### config.mk
export PLATFORM = asap7
export DESIGN_NAME = trg_mon_frame_ctrl
export DESIGN_NICKNAME = d
export VERILOG_FILES = /design/src/rtl/trg_mon_frame_ctrl.sv
export SDC_FILE = /design/constraint.sdc
export NUM_CORES = 1
export LEC_CHECK = 0
export BUFFER_PORTS_ARGS = -buffer_cell BUFx2_ASAP7_75t_R
export CORE_MARGIN = 2
export CORE_UTILIZATION = 55
export CORNER = BC
export CTS_BUF_LIST = BUFx4_ASAP7_75t_R BUFx8_ASAP7_75t_R
export CTS_CLUSTER_DIAMETER = 40
export DETAILED_ROUTE_END_ITERATION = 8
export PLACE_DENSITY = 0.79
export SLEW_MARGIN = 25
export SYNTH_ARGS = -nofsm -noshare
export SYNTH_HDL_FRONTEND = slang
export SYNTH_SLANG_ARGS = --single-unit
### constraint.sdc
# times in ps, capacitances in fF
create_clock -name clk_in -period 230 [get_ports clk_in]
set_input_delay 34.5 -clock clk_in [delete_from_list [all_inputs] [get_ports clk_in]]
set_output_delay 34.5 -clock clk_in [all_outputs]
set_load 1 [all_outputs]
### src/rtl/trg_mon_frame_ctrl.sv
// Telemetry frame controller: snapshots the monitor block, then streams
// header, monitor words ADDR_FIRST..ADDR_LAST and a 16-bit checksum.
module trg_mon_frame_ctrl #(
  parameter logic [7:0]  ADDR_FIRST = 8'h02,
  parameter logic [7:0]  ADDR_LAST  = 8'h24,
  parameter logic [15:0] FRAME_HDR  = 16'hEB90
) (
  input  logic        clk_in,
  input  logic        rst_in,
  input  logic        tm_req_in,
  input  logic        abort_in,
  output logic        store_en_out,
  output logic        rd_out,
  output logic [7:0]  rd_addr_out,
  input  logic [15:0] mon_data_in,
  output logic [15:0] word_data_out,
  output logic        word_valid_out,
  input  logic        word_ready_in,
  output logic        busy_out,
  output logic        done_out,
  output logic        ovr_out
);

  typedef enum logic [2:0] {
    IDLE,
    STORE,
    HDR,
    RD,
    LAT,
    SEND,
    CKS,
    DONE
  } state_t;

  state_t      r_state;
  logic [7:0]  r_addr;
  logic [15:0] r_cks;
  logic        w_xfer;

  assign w_xfer = word_valid_out & word_ready_in;

  always_ff @(posedge clk_in) begin
    if (rst_in) begin
      r_state        <= IDLE;
      r_addr         <= 8'h00;
      r_cks          <= 16'h0000;
      store_en_out   <= 1'b0;
      rd_out         <= 1'b0;
      rd_addr_out    <= 8'h00;
      word_data_out  <= 16'h0000;
      word_valid_out <= 1'b0;
      busy_out       <= 1'b0;
      done_out       <= 1'b0;
      ovr_out        <= 1'b0;
    end else begin
      store_en_out <= 1'b0;
      rd_out       <= 1'b0;
      done_out     <= 1'b0;
      if (r_state != IDLE && tm_req_in)
        ovr_out <= 1'b1;
      // Abort wins over any pending transfer in the same cycle.
      if (r_state != IDLE && abort_in) begin
        r_state        <= IDLE;
        word_valid_out <= 1'b0;
        busy_out       <= 1'b0;
      end else begin
        unique case (r_state)
          IDLE: begin
            if (tm_req_in) begin
              r_state      <= STORE;
              store_en_out <= 1'b1;
              busy_out     <= 1'b1;
              ovr_out      <= 1'b0;
            end
          end
          STORE: begin
            r_addr         <= ADDR_FIRST;
            r_cks          <= 16'h0000;
            word_data_out  <= FRAME_HDR;
            word_valid_out <= 1'b1;
            r_state        <= HDR;
          end
          HDR: begin
            if (w_xfer) begin
              word_valid_out <= 1'b0;
              rd_out         <= 1'b1;
              rd_addr_out    <= r_addr;
              r_state        <= RD;
            end
          end
          RD: begin
            r_state <= LAT;
          end
          LAT: begin
            word_data_out  <= mon_data_in;
            r_cks          <= r_cks + mon_data_in;
            word_valid_out <= 1'b1;
            r_state        <= SEND;
          end
          SEND: begin
            if (w_xfer) begin
              if (r_addr >= ADDR_LAST) begin
                word_data_out <= r_cks;
                r_state       <= CKS;
              end else begin
                word_valid_out <= 1'b0;
                r_addr         <= r_addr + 8'd1;
                rd_out         <= 1'b1;
                rd_addr_out    <= r_addr + 8'd1;
                r_state        <= RD;
              end
            end
          end
          CKS: begin
            if (w_xfer) begin
              word_valid_out <= 1'b0;
              done_out       <= 1'b1;
              r_state        <= DONE;
            end
          end
          DONE: begin
            busy_out <= 1'b0;
            r_state  <= IDLE;
          end
          default: begin
            word_valid_out <= 1'b0;
            busy_out       <= 1'b0;
            r_state        <= IDLE;
          end
        endcase
      end
    end
  end

endmodule

==> Word-level counts from Yosys, hierarchy flattened <==
Cells that the tools add are included.
{ "classes": {"n_bitwise": 4, "n_addsub": 2, "order_cmp": 1, "multipliers": 0, "shift": 0, "reduce_logical": 22, "div": 0, "mux": 30, "eq_ne": 14} }
{ "ops": {"columns": ["operator", "count"], "rows": [
  ["one-hot mux 16 bit (3 select lines)", 1],
  ["two-way mux 16 bit", 2],
  ["one-hot mux 16 bit (2 select lines)", 1],
  ["one-hot mux 8 bit (2 select lines)", 2],
  ["two-way mux 8 bit", 3],
  ["one-hot mux 3 bit (8 select lines)", 1],
  ["adder 16 bit", 1],
  ["AND reduction 4 bit", 4],
  ["two-way mux 3 bit", 5],
  ["== test 3 bit (second input constant)", 4],
  ["two-way mux 1 bit", 12],
  ["inequality test 2 bit (second input constant)", 6],
  ["nonzero test 3 bit", 3],
  ["adder 8 x 1 -> 8 bit (second input constant)", 1],
  [">= comparator 8 x 6 -> 1 bit (second input constant)", 1],
  ["nonzero test 2 bit", 4],
  ["== test 3 x 2 -> 1 bit (second input constant)", 2],
  ["OR reduction 2 bit", 3],
  ["OR reduction 3 bit", 2],
  ["AND reduction 5 bit", 1],
  ["one-hot mux 1 bit (2 select lines)", 2],
  ["AND reduction 2 bit", 2],
  ["== test 3 x 1 -> 1 bit (second input constant)", 1],
  ["zero test 3 bit", 1],
  ["5 further kinds", 8]
]} }
{ "totals": {"mem_count": 0, "elab_cells": 84, "romBits": 0, "latch_bits": 0, "ram_bits": 0, "inputBits": 21, "regBits": 57} }

==> Longest topological paths before layout <==
Gate-level depths: netlist of run 1.
{ "depth": {"ltp_word": 6, "mapped_depth": 11, "ltp_nobuf": 11} }

==> Worst setup path after synthesis of run 1 <==
Ideal clock, no wire load.
{ "synth_path": {"kind": "reg-to-reg", "startpoint": "register r_cks[0]", "endpoint": "register r_cks[10]", "path_stages_with_launch": 12, "setup_time_ps": 15.0, "t_arrival_ps": 248.2, "required_ps": 215.0, "n_path_buf": 0, "setup_slack_ps": -33.2, "path_cell_list": "DFFHQNx1 > INVx1 > AND2x2 > FAx1 > INVx1 > MAJx2 > MAJx2 > AO21x1 > AO21x1 > XOR2x2 > AND4x1 > OR3x1"} }
{ "synth_between": {"elab_chain_cells": 2} }
{ "synth_rtl": {"columns": ["item", "line", "source"], "rows": [
  ["from (decl)", "37", "logic [15:0] r_cks;"],
  ["from (signal assigned)", "96", "r_cks <= r_cks + mon_data_in;"],
  ["adder 16 bit", "96", null],
  ["one-hot mux 16 bit (2 select lines)", "67", "unique case (r_state)"]
]} }
Every way passes these cells.
A chain may end at the register's enable or synchronous reset.

==> Worst setup path after layout of run 1 <==
Ends and elaborated chain as after synthesis.

==> results.yml, run 1 <==
final_layout:
  layout.cells.non_filler: 615
  area_growth_syn_to_layout_pct: 16.82
  postLayoutCellArea_sq_um: 64.90
  drive_above_1_share_pct: 40.88
  diodes: 0
  num-fill-cells: 527
  fin_nets: 561
  fin_util_pct: 66.83
clocking:
  cts_hold_buf: 0
  cts_tree: "built"
  cts_num_sinks: 57
  tritoncts_buffer_count: 9
  clk_root_buffer_cell: "BUFx4_ASAP7_75t_R"
  ctsHtreeMaxLevel: 3
  max-clock-path-buffers: 2
  clkTransAtPathRegs_ps: 15
  worstSkewPairLatency_ps: 45
route:
  drt_iter0_drc: 109
  route.final.wire_length_mm: 1.163
  viasPerCell: 7.120
  remaining_drc_errors: 0
  number_of_antenna_violating_nets_in_the_routed_design: 0
  dr_total_vias: 4379
  detail_route.first_pass.iterations: 4
  route.detailed.wl_per_inst_um: 1.891
synth:
  synth_simple_gate_area_share_pct: 26.09
  synthesis.yosys.warnings: 1
  synth.net_count: 481
  postSynthCellCount: 459
  synth_fa_ha_area_share_pct: 2.493
  synthesis.area_per_instance_sq_um: 0.1210
  synth_compound_area_share_pct: 25.72
  yosysSeqAreaShare_pct: 29.92
  synth_xor_area_share_pct: 6.955
  postSynthRegisterBits: 57
  synth_comb_area_leader: "simple AND/OR/NAND/NOR gates"
  ys_types: 37
  cell_area_after_synthesis_sq_um: 55.55
worst_setup_path:
  rr_worst_depth: 11
  critPathSlowestCell: "DFFHQNx1_ASAP7_75t_R"
  worstPathArrival_ps: 286
  required_ps: 267
  path_cells: "INVx1 -> AND2x2 -> FAx1 -> INVx1 -> MAJx2 -> MAJx2 -> AO21x2 -> AO21x1 -> XOR2x2 -> AND4x1 -> OR3x1"
  max_stage_delay_ps: 40
  setup.worst_path.end_class: "flip-flop"
  startpoint_type: "flip-flop"
  critical_path_fanouts_max: 4
  criticalPathCategory: "reg2reg"
global_routing:
  grt_pass1_vias: 4067
  global_route.overflow_total: 0
  grt_pass1_wl_mm: 1.882
  grt.total_usage_pct: 7.126
  pin_count_of_the_biggest_net_entering_global_routing: 41
timing:
  rsz0062_at_grt: "yes"
  report.final.hold_viol_count: 0
  fin_worst_skew_ps: 2.940
  finalWorstSetupSlack_ps: -19.16
  max_clk_rate_mhz: 4013
  final-max-slew-violation-count: 0
  hold_slack_final_ps: 3.905
  setup_viol: 9
  worst_slew_margin_rel_pct: 72.39
  finalWorstPathRequiredPeriod_ps: 249.2
  worst_margin_pin_slew_ps: 88.34
  layout_worst_path_cycle_share_pct: 108.3
floorplanning:
  die_area_sq_um: 197.4
  die_y_um: 14.05
  pin_count: 51
  floorplan.rows: 36
  floorplan.core_area_sq_um: 97.10
  die_w_um: 14.05
  floorplan.initialDensity_pct: 57.21
placed_design:
  dpl.cell_count: 594
  routabilityCongestion: 0.5672
  post_dp_cell_area_sq_um: 62.81
  placed_wire_length_estimate_um: 865.6
  portBuffers: 50
outcome:
  violations: "setup timing"
  outcome: "finished with violations"
flow_run:
  cap_viol_max_count: 0
power_and_ir_drop:
  power_density_nw_per_um2: 15790
  final_total_power_mw: 1.025
  worst_ir_drop_vdd_v: 0.007526
  cellLeakagePower_nw: 45.26
hold_path:
  hold_depth: 2
  worstHoldPathType: "in2reg"
==> final cells by class <==
cell class | instances | area, sq um | area share [%]
clock buffers | 11 | 1.196 | 1.842
clock inverters | 4 | 0.2333 | 0.3595
inverters | 72 | 3.222 | 4.965
multi-input cells | 308 | 34.12 | 52.57
flip-flops and latches | 57 | 16.62 | 25.61
well taps | 72 | 2.100 | 3.235
repair buffers | 91 | 7.407 | 11.41
==> report_power, final <==
part	switching [mW]	internal, mW	total [mW]
clock network	0.141	0.128	0.269
logic	0.158	0.147	0.305
registers	0.0207	0.430	0.450
==> worst paths after layout <==
check	from	to	slack (ps)
hold / removal	tm_req_in	store_en_out	4
setup reg to reg	r_cks[0]	r_cks[10]	-19
hold reg to reg	r_addr[7]	r_addr[7]	39
setup / recovery	r_cks[0]	r_cks[10]	-19
==> sequential cells by signal, indices dropped and copies added (netlist names) <==
signal	count
word_data_out	16
r_cks	16
busy_out	1
done_out	1
ovr_out	1
store_en_out	1
r_addr	8
word_valid_out	1
r_state	3
rd_out	1
rd_addr_out	8
==> per-layer routing <==
layer  global-route usage (%)  wire length [um]
M2                      16.70               450
M3                      13.85               553
M4                      2.223               126
M5                      1.947                32
M6                          0                 0
M7                          0                 0
==> layout by cell type (no fill, tap or decap), types with 6 or more instances in the layout <==
cell type	Yosys	final
OA211x2_ASAP7_75t_R	23	23
AO21x1_ASAP7_75t_R	24	23
BUFx4_ASAP7_75t_R	0	10
AOI21x1_ASAP7_75t_R	9	9
MAJx2_ASAP7_75t_R	9	9
AND2x2_ASAP7_75t_R	22	22
XOR2x2_ASAP7_75t_R	8	8
INVx2_ASAP7_75t_R	2	6
OA21x2_ASAP7_75t_R	13	13
BUFx3_ASAP7_75t_R	0	38
OR3x1_ASAP7_75t_R	32	32
OR4x1_ASAP7_75t_R	9	9
OR2x2_ASAP7_75t_R	11	11
INVx1_ASAP7_75t_R	69	69
DFFHQNx1_ASAP7_75t_R	57	57
NOR2x1_ASAP7_75t_R	18	18
NAND2x1_ASAP7_75t_R	30	29
BUFx2_ASAP7_75t_R	21	50
XNOR2x2_ASAP7_75t_R	15	15
AOI211x1_ASAP7_75t_R	7	7
AND3x1_ASAP7_75t_R	28	28
AO221x1_ASAP7_75t_R	9	9
==> logic make-up (layout without fill, tap and decap cells) <==
| group | Yosys count | after routing |
|---|---|---|
| AO/OA/AOI/OAI | 116 | 116 |
| adder cells (fa/ha/maj) | 10 | 10 |
| buffers and inverters | 94 | 178 |
| XOR/XNOR | 24 | 24 |
| AND/OR/NAND/NOR | 158 | 158 |
| flip-flops | 57 | 57 |
==> worst max-delay path, delay by kind of cell (launching register included) <==
| family | cells | cell delay [ps] |
|---|---|---|
| AOI/OAI and AO/OA | 2 | 40 |
| xor gates and xnor gates | 1 | 27 |
| adders and majority gates | 3 | 63 |
| buffers and inverters | 2 | 19 |
| DFF | 1 | 40 |
| and+or+nand+nor | 3 | 51 |
==> repair_timing <==
action,4_1_cts,5_1_grt
endpoints found under the hold margin,0,0
setup buffers,4,2
setup endpoints to repair,9,11
gates resized for setup,4,0
pin swaps,16,12
==> per-stage QoR <==
step	TNS [ps]	setup slack, ps
final	-72.61	-19.16
after floorplan	-59.57	-27.43
after global routing	-126.7	-25.38
after detailed placement	-104.5	-26.43
after CTS	-57.90	-17.53
after global placement	-90.30	-23.88
==> Yosys cell counts, drive strengths merged <==
| cell type | instances | share of area (%) |
|---|---|---|
| MAJ | 9 | 2.1 |
| NOR2 | 18 | 2.8 |
| XOR2 | 8 | 2.3 |
| OAI21 | 3 | 0.63 |
| OA21 | 13 | 2.4 |
| OA31 | 1 | 0.39 |
| OR4 | 9 | 1.7 |
| AO22 | 5 | 1.2 |
| AND3 | 28 | 4.4 |
| NOR3 | 1 | 0.52 |
| BUF | 22 | 3.0 |
| AOI21 | 9 | 1.9 |
| AND4 | 3 | 0.55 |
| AND2 | 22 | 3.5 |
| AO32 | 5 | 1.0 |
| NAND3 | 4 | 1.2 |
| OR3 | 32 | 5.0 |
| INV | 72 | 5.8 |
| AO211 | 1 | 0.42 |
| XNOR2 | 16 | 4.6 |
| AO222 | 1 | 0.31 |
| AO221 | 11 | 2.9 |
| AOI221 | 5 | 1.8 |
| AOI211 | 7 | 2.2 |
| AO21 | 27 | 4.3 |
| DFFHQN | 57 | 30 |
| NAND2 | 30 | 4.7 |
| OA211 | 23 | 4.8 |
| FA | 1 | 0.37 |
| AOI22 | 5 | 1.3 |
| OR2 | 11 | 1.7 |
Power figures use the tool's default switching activity.
==> inputs of run 2 (changes only) <==
--- a/config.mk
+++ b/config.mk
@@ -6,6 +6,7 @@
 export NUM_CORES = 1
 export LEC_CHECK = 0
 export BUFFER_PORTS_ARGS = -buffer_cell BUFx2_ASAP7_75t_R
+export CORE_ASPECT_RATIO = 1.5
 export CORE_MARGIN = 2
 export CORE_UTILIZATION = 55
 export CORNER = BC
==> constraint.sdc (replaced) <==
# times in ps, capacitances in fF
create_clock -name clk_in -period 230 [get_ports clk_in]
set_input_delay 23 -clock clk_in [delete_from_list [all_inputs] [get_ports clk_in]]
set_output_delay 23 -clock clk_in [all_outputs]
set_load 1 [all_outputs]
==> results.yml, run 2 (synthesized netlist as in run 1, its figures left out) <==
placed_design:
  dpl.cell_count: 605
  placed_wire_length_estimate_um: 901.4
  portBuffers: 50
  routabilityCongestion: 0.5895
worst_setup_path:
  rr_worst_depth: 11
  worstPathArrival_ps: 282
  startpoint_type: "flip-flop"
  criticalPathCategory: "reg2reg"
  max_stage_delay_ps: 40
  setup.worst_path.end_class: "flip-flop"
  critPathSlowestCell: "DFFHQNx1_ASAP7_75t_R"
  critical_path_fanouts_max: 3
  worst-r2r-setup-slack_ps: -14
  rr_startpoint: "r_cks[0]"
  critical_path.reg2reg.endpoint: "r_cks[10]"
  path_cells: "INVx1 -> AND2x2 -> FAx1 -> INVx1 -> MAJx2 -> MAJx2 -> AO21x2 -> AO21x1 -> XOR2x2 -> AND4x1 -> OR3x1"
  required_ps: 268
final_layout:
  largest_registers: "r_cks x16, word_data_out x16"
  num-fill-cells: 519
  diodes: 0
  fin_nets: 555
  layout.cells.non_filler: 626
  mostFrequentLayoutCell: "INVx1_ASAP7_75t_R"
  area_growth_syn_to_layout_pct: 16.72
  drive_above_1_share_pct: 40.15
  mostFrequentLayoutCells: "69 x INVx1_ASAP7_75t_R, 57 x DFFHQNx1_ASAP7_75t_R, 53 x BUFx2_ASAP7_75t_R"
power_and_ir_drop:
  internal-power_mw: 0.6867
  share_comb_of_total_power_pct: 29.7
  p_sw_mw: 0.3438
  cellLeakagePower_nw: 44.37
  power_frac_seq_pct: 43.7
  power.clock.fraction_pct: 26.6
  switching_share_pct: 33.36
  power_density_nw_per_um2: 15890
  worst_ir_drop_vdd_v: 0.003961
global_routing:
  grt_pass1_wl_mm: 1.887
  pin_count_of_the_biggest_net_entering_global_routing: 41
  grt_pass1_vias: 3952
  grt.total_usage_pct: 7.321
  global_route.overflow_total: 0
clocking:
  tritoncts_buffer_count: 9
  cts_tree: "built"
  clk_root_buffer_cell: "BUFx4_ASAP7_75t_R"
  worstSkewPairLatency_ps: 47
  ctsHtreeMaxLevel: 3
  cts_num_sinks: 57
  max-clock-path-buffers: 2
  clkTransAtPathRegs_ps: 16
timing:
  layout_worst_path_cycle_share_pct: 106.1
  max_clk_rate_mhz: 4098
  finalWorstSetupSlack_ps: -14.01
  final-max-slew-violation-count: 0
  worst_margin_pin_slew_ps: 82.38
  finalWorstPathRequiredPeriod_ps: 244.0
  fin_worst_skew_ps: 3.378
  rsz0062_at_grt: "yes"
  hold_slack_final_ps: 2.043
  worst_slew_margin_rel_pct: 74.26
  setup_viol: 7
  report.final.hold_viol_count: 0
route:
  viasPerCell: 6.845
  route.final.wire_length_mm: 1.191
  number_of_antenna_violating_nets_in_the_routed_design: 0
  drt_iter0_drc: 139
  detail_route.first_pass.iterations: 4
  remaining_drc_errors: 0
  dr_total_vias: 4285
  route.detailed.wl_per_inst_um: 1.903
floorplanning:
  floorplan.rows: 44
  pin_count: 51
  die_area_sq_um: 199.0
  die_y_um: 16.31
  die_w_um: 12.21
  floorplan.initialDensity_pct: 57.73
  floorplan.core_area_sq_um: 96.23
hold_path:
  whs_endpoint: "word_data_out[8]"
  hold_depth: 3
  hp-start: "mon_data_in[8]"
  worstHoldPathType: "in2reg"
outcome:
  violations: "setup timing"
  outcome: "finished with violations"
flow_run:
  cap_viol_max_count: 0
-- run 2: cell types whose count changed in the layout (fill, tap and decap cells not counted), sizes merged --
cell	delta
INV	+3
BUF	-8
-- run 2: how the worst max path moves through the flow --
stage | startpoint | to | slack, ps | cells past startpoint
after floorplan | r_cks[0] | r_cks[10] | -27 | 11
after global routing | r_cks[0] | r_cks[10] | -20 | 11
after CTS | r_cks[0] | r_cks[10] | -14 | 11
after detailed placement | r_cks[0] | r_cks[10] | -22 | 11
after global placement | r_cks[0] | r_cks[10] | -19 | 11
final | r_cks[0] | r_cks[10] | -14 | 11
-- run 2: layer usage --
metal	track usage [%]	share of wire (%)	wire [um]
M2	13.80	34	407
M3	17.00	56	662
M4	1.870	6.2	74
M5	2.370	4.0	48
M6	0	0	0
M7	0	0	0
-- run 2: timing repair --
action                     in CTS  in global routing
hold buffers                    2                  1
setup buffers                   3                  1
gates resized for setup         3                  1
pin swaps                      17                 14
setup endpoints to repair       8                 11
hold endpoints to repair        4                  1
-- run 2: layout make-up --
class                   instances  area (sq um)  share of cell area (%)
clock inverters                 7        0.5540                  0.8545
clock buffers                   9        0.9185                   1.417
flip-flops and latches         57         16.62                   25.64
multi-input cells             308         34.06                   52.53
repair buffers                 85         6.896                   10.64
inverters                      72         3.222                   4.970
well taps                      88         2.566                   3.958
-- run 2: worst max-delay path: cells and delay by family, from the launching register on --
family / cells / cell delay (ps)
AO/OA/AOI/OAI: 2 / 38
flip-flops: 1 / 40
adder cells (fa/ha/maj): 3 / 61
XOR/XNOR: 1 / 27
AND/OR/NAND/NOR: 3 / 51
buffers and inverters: 2 / 18
-- run 2: power by group through the flow --
stage	clock network (mW)	registers, mW	logic, mW
global route	0.289	0.452	0.321
detailed placement	0	0.464	0.305
floorplan	0	0.462	0.228
CTS	0.275	0.450	0.307
finish	0.274	0.450	0.306
global placement	0	0.464	0.303
-- run 2: stage by stage --
| stage | setup slack, ps | area (sq um) | TNS, ps | total power, mW | utilization (%) |
|---|---|---|---|---|---|
| after floorplan | -27.43 | 55.56 | -59.57 | 0.6909 | - |
| after global routing | -20.18 | 64.84 | -99.55 | 1.061 | 67.38 |
| after detailed placement | -21.99 | 62.84 | -85.99 | 0.7694 | 65.30 |
| after CTS | -13.56 | 64.71 | -41.67 | 1.033 | 67.24 |
| after global placement | -18.79 | 62.84 | -60.72 | 0.7667 | 65.30 |
| final | -14.01 | 64.84 | -51.04 | 1.030 | 67.38 |
==> inputs of run 3 (changes only) <==
--- a/config.mk
+++ b/config.mk
@@ -8,12 +8,12 @@
 export BUFFER_PORTS_ARGS = -buffer_cell BUFx2_ASAP7_75t_R
 export CORE_ASPECT_RATIO = 1.5
 export CORE_MARGIN = 2
-export CORE_UTILIZATION = 55
+export CORE_UTILIZATION = 41
 export CORNER = BC
 export CTS_BUF_LIST = BUFx4_ASAP7_75t_R BUFx8_ASAP7_75t_R
 export CTS_CLUSTER_DIAMETER = 40
 export DETAILED_ROUTE_END_ITERATION = 8
-export PLACE_DENSITY = 0.79
+export PLACE_DENSITY = 0.63
 export SLEW_MARGIN = 25
 export SYNTH_ARGS = -nofsm -noshare
 export SYNTH_HDL_FRONTEND = slang
==> results.yml, run 3 (synthesized netlist as in run 1, its figures left out) <==
final_layout:
  seqCellArea_sq_um: 16.62
  largest_registers: "r_cks x16, word_data_out x16"
  diodes: 0
  multi_input_comb_area_sq_um: 34.12
  fin_nets: 562
  drive_above_1_share_pct: 40.92
  num-fill-cells: 721
  area_growth_syn_to_layout_pct: 18.37
  mostFrequentLayoutCell: "INVx1_ASAP7_75t_R"
  mostFrequentLayoutCells: "70 x INVx1_ASAP7_75t_R, 57 x DFFHQNx1_ASAP7_75t_R, 54 x BUFx2_ASAP7_75t_R"
route:
  drt_iter0_drc: 120
  route.final.wire_length_mm: 1.276
  dr_total_vias: 4309
  number_of_antenna_violating_nets_in_the_routed_design: 0
  viasPerCell: 6.639
  detail_route.first_pass.iterations: 4
  route.detailed.wl_per_inst_um: 1.966
  remaining_drc_errors: 0
power_and_ir_drop:
  power_density_nw_per_um2: 15600
  final_total_power_mw: 1.026
  worst_ir_drop_vdd_v: 0.004272
  cellLeakagePower_nw: 44.85
placed_design:
  portBuffers: 50
  routabilityCongestion: 0.5824
  pre_cts_ws_ps: -22.45
  placed_wire_length_estimate_um: 950.9
flow_run:
  cap_viol_max_count: 0
timing:
  report.final.hold_viol_count: 0
  layout_worst_path_cycle_share_pct: 105.2
  max_clk_rate_mhz: 4131
  finalWorstSetupSlack_ps: -12.07
  worst_slew_margin_rel_pct: 64.52
  timing.setup.tns_ps: -38.36
  rsz0062_at_grt: "yes"
  setup_viol: 7
  hold_slack_final_ps: 1.832
  final-max-slew-violation-count: 0
  finalWorstPathRequiredPeriod_ps: 242.1
  worst_margin_pin_slew_ps: 113.5
  fin_worst_skew_ps: 2.757
worst_setup_path:
  path_cells: "INVx1 -> AND2x2 -> FAx1 -> INVx1 -> MAJx2 -> MAJx2 -> AO21x2 -> AO21x1 -> XOR2x2 -> AND4x1 -> OR3x1"
  required_ps: 269
  critPathSlowestCell: "DFFHQNx1_ASAP7_75t_R"
  crit_path_start: "r_cks[0]"
  setup.worst_path.end_class: "flip-flop"
  criticalPathCategory: "reg2reg"
  max_stage_delay_ps: 40
  worstPathBufferInverterCount: 2
  worstPathArrival_ps: 281
  rr_startpoint: "r_cks[0]"
  cpLargestDelayFamily: "adder cells"
  critical_path_fanouts_max: 3
  startpoint_type: "flip-flop"
floorplanning:
  die_area_sq_um: 246.5
  floorplan.initialDensity_pct: 41.87
  die_y_um: 18.26
  floorplan.core_area_sq_um: 132.7
  floorplan.rows: 52
  pin_count: 51
  die_w_um: 13.50
outcome:
  outcome: "finished with violations"
  violations: "setup timing"
global_routing:
  grt.total_usage_pct: 6.315
  grt_pass1_vias: 4221
  grt_pass1_wl_mm: 2.036
  global_route.overflow_total: 0
  pin_count_of_the_biggest_net_entering_global_routing: 41
clocking:
  cts_tree: "built"
  worstSkewPairLatency_ps: 47
  ctsHtreeMaxLevel: 3
  clk_root_buffer_cell: "BUFx4_ASAP7_75t_R"
  clkTransAtPathRegs_ps: 16
  tritoncts_buffer_count: 9
  max-clock-path-buffers: 2
  cts_num_sinks: 57
hold_path:
  hp-start: "mon_data_in[4]"
  worstHoldPathType: "in2reg"
[run 3: final timing paths]
check / to / slack [ps] / cells past startpoint
hold reg to reg: r_addr[7] / 39 / 1
setup reg to reg: r_cks[10] / -12 / 11
hold / removal: word_data_out[4] / 2 / 3
setup / recovery: r_cks[10] / -12 / 11
[run 3: metrics by stage]
step | std cells | util, % | instance area (sq um)
2_1_floorplan | 459 | - | 55.56
3_3_place_gp | 625 | 47.93 | 63.60
3_5_place_dp | 625 | 47.93 | 63.60
4_1_cts | 647 | 49.42 | 65.57
5_1_grt | 649 | 49.56 | 65.76
6_report | 649 | 49.56 | 65.76
[run 3: cell type report]
class                      instances  area share (%)
multi-input combinational        308           51.88
clock inverter                     6          0.6208
timing repair buffer              91           11.09
clock buffer                      10           1.552
sequential                        57           25.28
timing repair inverter             1         0.06652
inverter                          72           4.900
tap                              104           4.612
[run 3: power breakdown]
part / total [mW] / switching [mW] / internal (mW)
Clock: 0.267 / 0.153 / 0.114
Sequential: 0.451 / 0.0211 / 0.429
Combinational: 0.308 / 0.161 / 0.148
[run 3: timing repair]
item | in CTS | in global routing
endpoints found under the setup margin | 7 | 12
hold buffers | 4 | 0
pin swaps | 13 | 14
resized for setup | 3 | 1
setup buffers | 2 | 1
gates cloned | 0 | 1
endpoints found under the hold margin | 5 | 0
[run 3: routing by layer]
metal	share of wire (%)	track usage (%)	up-vias	wire, um
M7	0	0	-	0
M6	0	0	0	0
M5	3.9	2.403	0	50
M4	5.9	1.682	47	75
M3	56	14.14	167	709
M2	35	12.13	2351	441
M1	-	-	1744	-
[run 3: worst min-delay path, cell delays in order]
cell	delay, ps
BUFx2_ASAP7_75t_R	15
AOI22x1_ASAP7_75t_R	10
AOI221x1_ASAP7_75t_R	11
